===== src/rtl/mioc_gate_test_seq.sv =====
// Pattern sequencer for single-gate test structures: it walks all 2^N_IN input
// patterns, lets each one settle, checks the synchronized output and streams one record per pattern.
module mioc_gate_test_seq #(
    parameter int N_IN          = 2,
    parameter int SETTLE_CYCLES = 8,
    parameter int ERR_W         = N_IN + 1
) (
    input  logic                   clk,
    input  logic                   rst,
    input  logic                   start,
    input  logic                   abort,
    input  logic [(1<<N_IN)-1:0]   expected,
    output logic [N_IN-1:0]        dut_in,
    input  logic                   dut_z,
    output logic                   busy,
    output logic                   done,
    output logic                   pass,
    output logic [ERR_W-1:0]       err_count,
    output logic [(1<<N_IN)-1:0]   fail_mask,
    output logic                   res_valid,
    input  logic                   res_ready,
    output logic [N_IN-1:0]        res_pat,
    output logic                   res_z,
    output logic                   res_exp
);
    localparam int NPAT  = 1 << N_IN;
    localparam int CNT_W = (SETTLE_CYCLES > 2) ? $clog2(SETTLE_CYCLES) : 1;

    typedef enum logic [2:0] {
        S_IDLE, S_DRIVE, S_SETTLE, S_SAMPLE, S_REPORT, S_DONE
    } state_t;

    state_t           r_state, w_next;
    logic [N_IN-1:0]  r_pat;
    logic [CNT_W-1:0] r_cnt;
    logic [1:0]       r_sync;
    logic             w_z_s, w_last, w_hs, w_mismatch;

    assign w_z_s      = r_sync[1];
    assign w_last     = (r_pat == N_IN'(NPAT - 1));
    assign w_hs       = res_valid && res_ready;
    assign w_mismatch = (w_z_s != expected[r_pat]);
    assign busy       = (r_state != S_IDLE);
    assign done       = (r_state == S_DONE);

    // dut_z is asynchronous to clk.
    always_ff @(posedge clk or posedge rst) begin
        if (rst) r_sync <= '0;
        else     r_sync <= {r_sync[0], dut_z};
    end

    always_ff @(posedge clk or posedge rst) begin
        if (rst) r_state <= S_IDLE;
        else     r_state <= w_next;
    end

    always_comb begin
        w_next = r_state;
        if (abort) begin
            w_next = S_IDLE;
        end else begin
            case (r_state)
                S_IDLE:   if (start) w_next = S_DRIVE;
                S_DRIVE:  w_next = S_SETTLE;
                S_SETTLE: if (r_cnt == '0) w_next = S_SAMPLE;
                S_SAMPLE: w_next = S_REPORT;
                S_REPORT: if (w_hs) w_next = w_last ? S_DONE : S_DRIVE;
                S_DONE:   w_next = S_IDLE;
                default:  w_next = S_IDLE;
            endcase
        end
    end

    always_ff @(posedge clk or posedge rst) begin
        if (rst) begin
            dut_in    <= '0;
            pass      <= 1'b0;
            err_count <= '0;
            fail_mask <= '0;
            res_valid <= 1'b0;
            res_pat   <= '0;
            res_z     <= 1'b0;
            res_exp   <= 1'b0;
            r_pat     <= '0;
            r_cnt     <= '0;
        end else if (abort) begin
            // Partial err_count/fail_mask are kept for post-mortem.
            dut_in    <= '0;
            res_valid <= 1'b0;
            pass      <= 1'b0;
        end else begin
            case (r_state)
                S_IDLE: if (start) begin
                    err_count <= '0;
                    fail_mask <= '0;
                    pass      <= 1'b0;
                    r_pat     <= '0;
                end
                S_DRIVE: begin
                    dut_in <= r_pat;
                    r_cnt  <= CNT_W'(SETTLE_CYCLES - 1);
                end
                S_SETTLE: if (r_cnt != '0) r_cnt <= r_cnt - 1'b1;
                S_SAMPLE: begin
                    res_z     <= w_z_s;
                    res_exp   <= expected[r_pat];
                    res_pat   <= r_pat;
                    res_valid <= 1'b1;
                    if (w_mismatch) begin
                        err_count        <= err_count + 1'b1;
                        fail_mask[r_pat] <= 1'b1;
                    end
                end
                S_REPORT: if (w_hs) begin
                    res_valid <= 1'b0;
                    if (!w_last) r_pat <= r_pat + 1'b1;
                end
                S_DONE: pass <= (err_count == '0);
                default: ;
            endcase
        end
    end
endmodule


===== config.mk =====
export PLATFORM = ihp-sg13g2
export DESIGN_NAME = mioc_gate_test_seq
export DESIGN_NICKNAME = d
export VERILOG_FILES = /design/src/rtl/mioc_gate_test_seq.sv
export SDC_FILE = /design/constraint.sdc
export NUM_CORES = 1
export LEC_CHECK = 0
export BUFFER_PORTS_ARGS = -buffer_cell sg13g2_buf_4
export CAP_MARGIN = 15
export CELL_PAD_IN_SITES_DETAIL_PLACEMENT = 1
export CELL_PAD_IN_SITES_GLOBAL_PLACEMENT = 1
export CORE_UTILIZATION = 44
export DETAILED_ROUTE_END_ITERATION = 10
export PLACE_DENSITY_LB_ADDON = 0.08
export SLEW_MARGIN = 15
export SYNTH_ARGS = -nofsm -noshare
export SYNTH_HDL_FRONTEND = slang
export SYNTH_SLANG_ARGS = --single-unit

===== constraint.sdc =====
create_clock -name clk -period 1.6 [get_ports clk]
set_input_delay 0.24 -clock clk [delete_from_list [all_inputs] [get_ports clk]]
set_output_delay 0.24 -clock clk [all_outputs]
set_load 0.01 [all_outputs]

==> summary.md, run 1 <==
| Metric | Value |
|---|---|
| Gr ovfl total | `0` |
| Clk slew on worst S/H paths | `~0.050 ns` |
| CTS tree | `done` |
| Top layer in use | `Metal4` |
| GRT Total Usage | `5.63%` |
| Layout Nets | `between 150 and 200` |
| Pwr/cell area | `roughly 570 nW/um^2` |
| Leak pwr | `around 130 nW` |
| Synth unique cells | `26` |
| CTS Sinks | `25` |
| TritonCTS buffer count | `5` |
| Core Area | `a little under 5000 um^2` |
| Slew Viols, Final | `0` |
| RSZ-0062 raised after global routing | `no` |
| Synth Register Bits | `25` |
| Area occupied by multi-input gates | `approximately 1000 um^2` |
| Post-layout util | `between 50% and 60%` |
| Metal3 Routed Length | `roughly 2.0 mm` |
| Resized Gates After CTS | `0` |
| CP Buf/Inv Count | `1` |
| Pins over their fanout limit | `0` |
| Fillers | `330` |
| Clk buf depth | `2` |
| Mean area per synthesized cell | `between 15 and 20 um^2` |
| Vias in the first global route | `1126` |
| Crit path capture type | `flop` |
| Fmax | `839 MHz` |
| Clock latency at the later pin of the worst-skew pair | `roughly 0.2 ns` |
| Post-place setup slack | `approximately 0.46 ns` |
| Reg2Reg Setup Slack | `between 0.4 and 0.5 ns` |
| Die Y | `around 110 um` |
| Cell area after synthesis | `around 2300 um^2` |
| Vias per Instance | `6.15` |
| Gpl congestion | `0.517` |
| Routed len/inst | `roughly 27 um` |
| Worst relative slew slack | `86.1%` |
| Final setup margin | `roughly 0.41 ns` |
| Post-Route Skew | `approximately 0.0057 ns` |
| Critical path class | `reg2reg` |
| CP arrival | `~1.3 ns` |
| Max cap viols | `0` |
| Critical path depth | `6` |
| Worst Reg2Reg Path Length in Cells | `6` |
| DR iter-0 viols | `36` |
| Syn_nets | `141` |
| H-tree levels | `2` |
| WL Metal4 | `between 40 and 50 um` |
| DIE WIDTH | `108 um` |
| Initial antenna violation count | `0` |
| WL Metal2 | `between 2 and 2.5 mm` |
| Total wire length | `4.52 mm` |
| Worst hold path class | `in2reg` |
| Syn-to-layout area delta | `19.3%` |
| 1st-pass router iterations | `4` |
| Worst r2r src | `r_state[2]` |
| Row cnt | `18` |
| CP max stage delay | `0.22 ns` |
| Largest net degree at the start of global routing | `9` |
| Fraction of layout cells with a size suffix above 1 | `23.1%` |
| Post-DRT Antenna Nets | `0` |
| Worst setup endpoint | `r_cnt[1]` |
| Initial Util | `between 40% and 50%` |
| Register area share after synthesis | `52.1%` |
| IO buf count | `26` |
| Worst setup SP type | `flop` |
| Hold slack final | `approximately 0.13 ns` |
| Total via count after detailed routing | `slightly above 1000` |
| Final setup viols | `0` |
| Ports | `27` |
| Gate Count Post-Synth | `131` |
| Crit-path cells | `buf_1 -> nor2b_1 -> nor2b_1 -> nand2b_1 -> o21ai_1 -> o21ai_1` |
| Yosys warns | `1` |
| Max VDD drop | `approximately 3600 uV` |
| Finished Cell Area | `approximately 2800 um^2` |
| Top Family by Delay on Critical Path | `simple AND/OR/NAND/NOR gates` |
| Register Area | `approximately 1200 um^2` |
| Crit path max fanout | `8` |
| Worst path slowest cell | `nor2b_1` |
| First-pass GRT wire length | `around 7.4 mm` |
| Worst Max-Slew Pin Slew | `roughly 0.35 ns` |
| Hold Buf Count CTS | `0` |
| Post-DP Area | `2710 um^2` |
| CP Launch Point | `r_state[2]` |
| Status | `finished clean` |
| Antenna cells | `0` |
| Minimum clock period | `about 1.2 ns` |
| TNS Setup | `0 ns` |
| Final period util | `between 70% and 80%` |
| Die ar. | `between 10000 and 15000 um^2` |
| Final hold violation count | `0` |
| Worst R2R End | `r_cnt[1]` |
| CTS Root Buffer Type | `buf_4` |
| # Taps | `0` |
| DP Wirelength | `3.62 mm` |
| Post-CTS Setup Bufs | `0` |
| Critical path required time | `around 1.7 ns` |
| Remaining DRCs | `0` |
[synthesized netlist by cell type]
library cell / n / area [um^2]
dfrbpq_1: 25 / 1220
a21oi_1: 13 / 118
nor2_1: 12 / 87.1
o21ai_1: 10 / 90.7
mux2_1: 9 / 163
nor2b_1: 9 / 81.6
inv_1: 7 / 38.1
mux2_2: 5 / 99.8
nand2_1: 5 / 36.3
nand2b_1: 5 / 45.4
nand3_1: 5 / 45.4
and2_1: 3 / 27.2
and3_1: 3 / 38.1
buf_1: 3 / 21.8
a221oi_1: 2 / 29.0
buf_2: 2 / 18.1
nand3b_1: 2 / 25.4
nor3_1: 2 / 18.1
or2_1: 2 / 18.1
a21o_1: 1 / 12.7
a22oi_1: 1 / 10.8
buf_16: 1 / 45.4
nand4_1: 1 / 10.9
nor2_2: 1 / 10.9
nor4_2: 1 / 21.8
or2_2: 1 / 10.9
[area by class of cell]
cell class	count	share of cell area, %
repair buffers	36	16.1
inverters	7	1.36
clock inverters	3	0.583
clock buffers	5	2.59
flip-flops and latches	25	43.7
multi-input cells	93	35.7
[where the power goes]
part	internal (mW)	switching, mW	total, mW
clock	0.121	0.140	0.261
combinational	0.173	0.140	0.313
sequential	0.978	0.0523	1.03
total	1.27	0.332	1.60
[sequential cells by signal, summed over array words and instances, names as in the netlist, 2 cells and up]
name       cells
res_pat        2
r_cnt          3
r_state        3
fail_mask      4
err_count      3
dut_in         2
r_sync         2
r_pat          2
[placed cells by master, fill, tap and decap left out, types with 5 or more instances in the layout]
cell type and n:
nand3_1 5, nor2_1 12, nor2b_1 9, dfrbpq_1 25, inv_1 10, nand2b_1 5
buf_1 10, buf_4 31, a21oi_1 13, mux2_1 9, nand2_1 5, mux2_2 5
o21ai_1 10
[worst min path at each step]
stage,start,end,cells past startpoint
floorplan,r_sync[0],r_sync[1],0
detailed placement,r_sync[0],r_sync[1],0
global route,dut_z,r_sync[0],1
finish,dut_z,r_sync[0],1
CTS,dut_z,r_sync[0],1
global placement,r_sync[0],r_sync[1],0
[per-layer routing]
metal / vias to the layer above / global-route usage [%]
Metal1: 546 / -
Metal2: 481 / 14.9
Metal3: 12 / 8.47
Metal4: 0 / 0
Metal5: - / 0
[worst reg2reg max path, stage by stage (launching register included)]
cell and delay [ns]:
dfrbpq_1 0.20, buf_1 0.14, nor2b_1 0.13, nor2b_1 0.22, nand2b_1 0.14, o21ai_1 0.14
o21ai_1 0.09
[per-stage QoR]
stage / power [mW] / std cells
3_3_place_gp: 1.34 / 161
5_1_grt: 1.67 / 169
3_5_place_dp: 1.36 / 161
6_report: 1.60 / 169
2_1_floorplan: 1.24 / 131
4_1_cts: 1.61 / 169
[cells by family (layout without fill, tap and decap cells)]
logic type	count (synthesis)	after routing	share of synthesized area [%]
buffers and inverters	13	51	5.25
muxes	14	14	11.2
DFF	25	25	52.1
AOI/OAI and AO/OA	27	27	11.1
and+or+nand+nor	52	52	20.3
Power figures use the tool's default switching activity.
==> run 2, diff against run 1 <==
==> constraint.sdc (replaced) <==
create_clock -name clk -period 1.13 [get_ports clk]
set_input_delay 0.1695 -clock clk [delete_from_list [all_inputs] [get_ports clk]]
set_output_delay 0.1695 -clock clk [all_outputs]
set_load 0.01 [all_outputs]
==> summary.md, run 2 (synthesis gave the netlist of run 1 again) <==
| Metric | Value |
|---|---|
| IO buf count | `26 (unchanged)` |
| Layout Nets | `184 (+3.4%)` |
| DIE WIDTH | `108 um (unchanged)` |
| Ports | `27 (unchanged)` |
| Slew Viols, Final | `0 (unchanged)` |
| Initial antenna violation count | `0 (unchanged)` |
| H-tree levels | `2 (unchanged)` |
| Crit path max fanout | `7 (-1)` |
| Vias in the first global route | `1123 (-0.27%)` |
| Pins over their fanout limit | `0 (unchanged)` |
| Clock network fraction of total power | `16.0% (-0.3 points)` |
| TNS Setup | `0 ns (unchanged)` |
| Fraction of layout cells with a size suffix above 1 | `25.1% (+2.1 points)` |
| Status | `finished clean` |
| CTS Root Buffer Type | `buf_4` |
| Post-DP Area | `2750 um^2 (+1.1%)` |
| Crit path capture type | `flop` |
| Fillers | `320 (-3.0%)` |
| CTS Sinks | `25 (unchanged)` |
| Sw Pwr | `474 uW (+43%)` |
| Die Y | `108 um (unchanged)` |
| Worst Reg2Reg Path Length in Cells | `5 (-1)` |
| Reg2Reg Setup Slack | `0.08 ns (-0.33 ns)` |
| DR iter-0 viols | `49 (+36%)` |
| DP Wirelength | `3.57 mm (-1.4%)` |
| Tot Pwr | `2.29 mW (+42%)` |
| Final hold violation count | `0 (unchanged)` |
| Antenna cells | `0 (unchanged)` |
| Total wire length | `4.52 mm (+0.11%)` |
| Row cnt | `18 (unchanged)` |
| # Taps | `0 (unchanged)` |
| Clk slew on worst S/H paths | `0.05 ns (about the same)` |
| Seq pwr share | `64.2% (about the same)` |
| Most common cell after layout, fill and taps aside | `buf_4` |
| Clock latency at the later pin of the worst-skew pair | `0.19 ns (about the same)` |
| Max cap viols | `0 (unchanged)` |
| Gr ovfl total | `0 (unchanged)` |
| Initial Util | `47.6% (unchanged)` |
| Critical path required time | `1.20 ns (-0.47 ns)` |
| Post-layout util | `58.3% (+1.4 points)` |
| Worst setup endpoint | `r_cnt[2]` |
| Post-Route Skew | `0.00542 ns (-0.000266 ns)` |
| Combinational share of power | `19.8% (+0.3 points)` |
| Routed len/inst | `25.8 um (-3.3%)` |
| Worst R2R End | `r_cnt[2]` |
| First-pass GRT wire length | `7.43 mm (+0.79%)` |
| Largest Register | `fail_mask` |
| Worst relative slew slack | `89.9% (+3.8 points)` |
| Worst r2r src | `r_state[1]` |
| Worst hold path class | `in2reg` |
| CTS tree | `done` |
| Final setup viols | `0 (unchanged)` |
| Clk buf depth | `2 (unchanged)` |
| Sw Share | `20.7% (+0.024 points)` |
| Worst Max-Slew Pin Slew | `0.253 ns (-0.0961 ns)` |
| Hold Buf Count CTS | `0 (unchanged)` |
| Final period util | `92.9% (+18 points)` |
| Die ar. | `11700 um^2 (unchanged)` |
| CP Launch Point | `r_state[1]` |
| GRT Total Usage | `5.66% (+0.035 points)` |
| Vias per Instance | `6.04 (-1.8%)` |
| Remaining DRCs | `0 (unchanged)` |
| Max VDD drop | `9640 uV (+170%)` |
| Post-DRT Antenna Nets | `0 (unchanged)` |
| Most frequent cells in the layout | `buf_4 (31), dfrbpq_1 (24), buf_1 (14)` |
| Finished Cell Area | `2870 um^2 (+2.5%)` |
| 1st-pass router iterations | `4 (unchanged)` |
| Pint | `1.81 mW (+42%)` |
| Worst setup SP type | `flop` |
| Fmax | `953 MHz (+14%)` |
| Pwr/cell area | `795 nW/um^2 (+39%)` |
| Critical path class | `reg2reg` |
| Syn-to-layout area delta | `22.3%` |
| Core Area | `4930 um^2 (unchanged)` |
| CP arrival | `1.12 ns (-0.15 ns)` |
| Flip-flop count of the largest register after layout | `4 (unchanged)` |
| Minimum clock period | `1.05 ns (-0.142 ns)` |
| RSZ-0062 raised after global routing | `yes` |
| Total via count after detailed routing | `1057 (+1.7%)` |
| Gpl congestion | `0.515 (-0.37%)` |
| TritonCTS buffer count | `5 (unchanged)` |
| Largest net degree at the start of global routing | `9 (unchanged)` |
| Leak pwr | `131 nW (-0.87%)` |
-- run 2: cell count changes in the layout (fill, tap and decap cells not counted) --
cell | previous run | this run
dfrbpq_1 | 25 | 24
dfrbpq_2 | 0 | 1
buf_8 | 0 | 1
buf_1 | 10 | 14
nor2_2 | 1 | 2
nor2_1 | 12 | 11
nor2b_1 | 9 | 8
buf_2 | 0 | 1
nor2b_2 | 0 | 1
-- run 2: per-stage QoR --
stage | hold slack [ns] | instances | worst slack, ns
after floorplan | 0.184 | 131 | 0.0442
after global placement | 0.187 | 165 | 0.0992
after detailed placement | 0.189 | 165 | 0.0682
after CTS | 0.0542 | 173 | 0.0364
after global routing | 0.0452 | 175 | -0.00320
final | 0.0642 | 175 | 0.0804
-- run 2: what timing repair did --
item | in CTS | in global routing
endpoints found under the hold margin | 0 | 0
setup buffers | 0 | 2
resized for setup | 0 | 3
setup endpoints to repair | 0 | 8
-- run 2: power groups by stage --
stage,clock network [mW],registers [mW],logic (mW)
floorplan,0,1.47,0.294
global placement,0,1.47,0.437
detailed placement,0,1.48,0.450
CTS,0.380,1.46,0.454
global route,0.413,1.48,0.500
finish,0.365,1.47,0.453
-- run 2: worst max-delay path: stages (launching register included) --
cell      delay [ns]
dfrbpq_1        0.25
nor2b_1         0.18
nor2b_2         0.18
nand2b_1        0.12
o21ai_1         0.13
o21ai_1         0.07
-- run 2: worst min-delay path by stage --
stage               from  slack (ns)  depth (start not counted)        end
2_1_floorplan  r_sync[0]        0.18                          0  r_sync[1]
3_3_place_gp   r_sync[0]        0.19                          0  r_sync[1]
3_5_place_dp   r_sync[0]        0.19                          0  r_sync[1]
4_1_cts            dut_z        0.05                          1  r_sync[0]
5_1_grt            dut_z        0.05                          1  r_sync[0]
6_report           dut_z        0.06                          1  r_sync[0]
-- run 2: area by class of cell --
cell class	instances	area (um^2)	share of cell area [%]
flip-flops and latches	25	1230	42.7
multi-input cells	93	1010	35.1
repair buffers	42	512	17.8
clock buffers	5	72.6	2.53
inverters	7	38.1	1.33
clock inverters	3	16.3	0.568
-- run 2: layer usage --
metal / vias up / track usage, % / wire length (um)
Metal3: 9 / 9.40 / 2120
Metal4: 0 / 0 / 68
Metal2: 488 / 13.8 / 2330
Metal1: 560 / - / -
Metal5: - / 0 / 0
==> run 3, diff against run 2 <==
--- a/config.mk
+++ b/config.mk
@@ -6,11 +6,13 @@
 export NUM_CORES = 1
 export LEC_CHECK = 0
 export BUFFER_PORTS_ARGS = -buffer_cell sg13g2_buf_4
-export CAP_MARGIN = 15
+export CAP_MARGIN = 20
 export CELL_PAD_IN_SITES_DETAIL_PLACEMENT = 1
 export CELL_PAD_IN_SITES_GLOBAL_PLACEMENT = 1
 export CORE_UTILIZATION = 44
+export CTS_BUF_LIST = sg13g2_buf_8 sg13g2_buf_16
 export DETAILED_ROUTE_END_ITERATION = 10
+export GPL_ROUTABILITY_DRIVEN = 0
 export PLACE_DENSITY_LB_ADDON = 0.08
 export SLEW_MARGIN = 15
 export SYNTH_ARGS = -nofsm -noshare
==> summary.md, run 3 (synthesis gave the netlist of run 1 again) <==
| Metric | Value |
|---|---|
| Crit-path cells | `mux2_1 -> mux2_2 -> or2_2 -> nand3_1 -> mux2_1` |
| Core Area | `4930 um^2 (unchanged)` |
| Row cnt | `18 (unchanged)` |
| Vias per Instance | `6.07 (+0.57%)` |
| Clk buf depth | `2 (unchanged)` |
| First-pass GRT wire length | `7.50 mm (+0.87%)` |
| CTS Root Buffer Type | `buf_8` |
| IO buf count | `26 (unchanged)` |
| Critical path required time | `1.16 ns (-0.04 ns)` |
| Status | `finished clean` |
| CTS tree | `done` |
| Ports | `27 (unchanged)` |
| Pwr/cell area | `851 nW/um^2 (+7.0%)` |
| Final period util | `93.9% (+1.0 points)` |
| Antenna cells | `0 (unchanged)` |
| TNS Setup | `0 ns (unchanged)` |
| Clock latency at the later pin of the worst-skew pair | `0.14 ns (-0.05 ns)` |
| Fmax | `942 MHz (-1.1%)` |
| CP max stage delay | `0.21 ns (-0.04 ns)` |
| Crit path capture type | `flop` |
| CP arrival | `1.09 ns (-0.03 ns)` |
| Hold Crit Depth | `1 (unchanged)` |
| CP Buf/Inv Count | `0 (unchanged)` |
| DIE WIDTH | `108 um (unchanged)` |
| Reg2Reg Setup Slack | `0.07 ns (about the same)` |
| Metal3 Routed Length | `2.15 mm (+1.5%)` |
| Initial antenna violation count | `0 (unchanged)` |
| Total wire length | `4.56 mm (+0.86%)` |
| Crit path max fanout | `5 (-2)` |
| WL Metal2 | `2.37 mm (+1.8%)` |
| Most common cell after layout, fill and taps aside | `buf_4` |
| Pins over their fanout limit | `0 (unchanged)` |
| Total via count after detailed routing | `1063 (+0.57%)` |
| Most used cell, CP | `mux2_1` |
| Most frequent cells in the layout | `buf_4 (26), dfrbpq_1 (25), buf_1 (14)` |
| DR iter-0 viols | `86 (+76%)` |
| Layout Nets | `184 (unchanged)` |
| TritonCTS buffer count | `5 (unchanged)` |
| Leak pwr | `131 nW (-0.51%)` |
| Worst setup SP type | `flop` |
| Worst R2R End | `err_count[2]` |
| Clk slew on worst S/H paths | `0.03 ns (-0.02 ns)` |
| Worst hold path class | `in2reg` |
| Max VDD drop | `6630 uV (-31%)` |
| DP Wirelength | `3.57 mm (unchanged)` |
| Critical path class | `reg2reg` |
| GRT Total Usage | `5.73% (+0.069 points)` |
| Worst Max-Slew Pin Slew | `0.237 ns (-0.0156 ns)` |
| WL Metal4 | `36 um (-47%)` |
| Worst relative slew slack | `90.5% (+0.62 points)` |
| Post-DRT Antenna Nets | `0 (unchanged)` |
| # Taps | `0 (unchanged)` |
| Hold slack final | `0.113 ns (+0.0485 ns)` |
| Worst path slowest cell | `dfrbpq_1` |
| Die ar. | `11700 um^2 (unchanged)` |
| Gr ovfl total | `0 (unchanged)` |
| Flip-flop count of the largest register after layout | `4 (unchanged)` |
| RSZ-0062 raised after global routing | `no` |
| Die Y | `108 um (unchanged)` |
| Remaining DRCs | `0 (unchanged)` |
| Largest Register | `fail_mask` |
| Initial Util | `47.6% (unchanged)` |
| CTS Sinks | `25 (unchanged)` |
| Final setup viols | `0 (unchanged)` |
| Minimum clock period | `1.06 ns (+0.0114 ns)` |
| Worst Reg2Reg Path Length in Cells | `5 (unchanged)` |
| Max cap viols | `0 (unchanged)` |
| Post-layout util | `59.2% (+0.88 points)` |
| Top Family by Delay on Critical Path | `multiplexers` |
| Post-Route Skew | `0.00223 ns (-0.00319 ns)` |
| H-tree levels | `2 (unchanged)` |
| Syn-to-layout area delta | `24.2%` |
| Routed len/inst | `26.1 um (+0.86%)` |
| 1st-pass router iterations | `4 (unchanged)` |
| Slew Viols, Final | `0 (unchanged)` |
| Worst r2r src | `r_pat[1]` |
| Min-delay src | `dut_z` |
| Final hold violation count | `0 (unchanged)` |
| Hold Path Sink | `r_sync[0]` |
| Largest net degree at the start of global routing | `9 (unchanged)` |
| Hold Buf Count CTS | `0 (unchanged)` |
| Vias in the first global route | `1114 (-0.80%)` |
| Fraction of layout cells with a size suffix above 1 | `24.6% (-0.57 points)` |
-- run 3: cell types whose count changed in the layout (fill, tap and decap cells not counted) --
| cell | before | now |
|---|---|---|
| buf_4 | 31 | 26 |
| dfrbpq_2 | 1 | 0 |
| dfrbpq_1 | 24 | 25 |
| buf_8 | 1 | 6 |
-- run 3: worst reg2reg max path, stage delays in order (launching register included) --
cell	delay, ns
dfrbpq_1	0.21
mux2_1	0.20
mux2_2	0.16
or2_2	0.16
nand3_1	0.06
mux2_1	0.16
-- run 3: where the power goes --
group | switching, mW | internal, mW | total (mW)
clock network | 0.223 | 0.335 | 0.557
registers | 0.0804 | 1.39 | 1.47
logic | 0.202 | 0.252 | 0.454
total | 0.505 | 1.98 | 2.48
-- run 3: area by class of cell --
cell class	count	area, um^2
fill	315	2010
sequential	25	1220
multi-input combinational	93	1010
timing repair buffer	42	512
clock buffer	5	118
inverter	7	38.1
clock inverter	3	16.3
-- run 3: metrics by stage --
stage	cells	worst slack, ns	cell area (um^2)	power, mW
floorplan	131	0.0442	2350	1.76
CTS	173	0.0442	2880	2.50
detailed placement	165	0.0682	2750	1.93
finish	175	0.0690	2920	2.48
global route	175	0.000837	2920	2.59
global placement	165	0.0992	2750	1.91
-- run 3: routing by layer --
layer / global-route usage [%] / part of all wire, %
Metal2: 14.0 / 52
Metal4: 0 / 0.79
Metal5: 0 / 0
Metal3: 9.46 / 47
-- run 3: worst max path at each step --
stage                          start  cells past startpoint            to
final                       r_pat[1]                      5  err_count[2]
after detailed placement  r_state[1]                      5      r_cnt[2]
after floorplan             r_pat[1]                      6  err_count[2]
after global routing        r_pat[1]                      5  err_count[0]
after CTS                 r_state[1]                      5      r_cnt[1]
after global placement    r_state[1]                      5  fail_mask[3]
-- run 3: repair_timing --
| action | 4_1_cts | 5_1_grt |
|---|---|---|
| endpoints found under the setup margin | 0 | 8 |
| setup buffers | 0 | 2 |
| resized for setup | 0 | 2 |
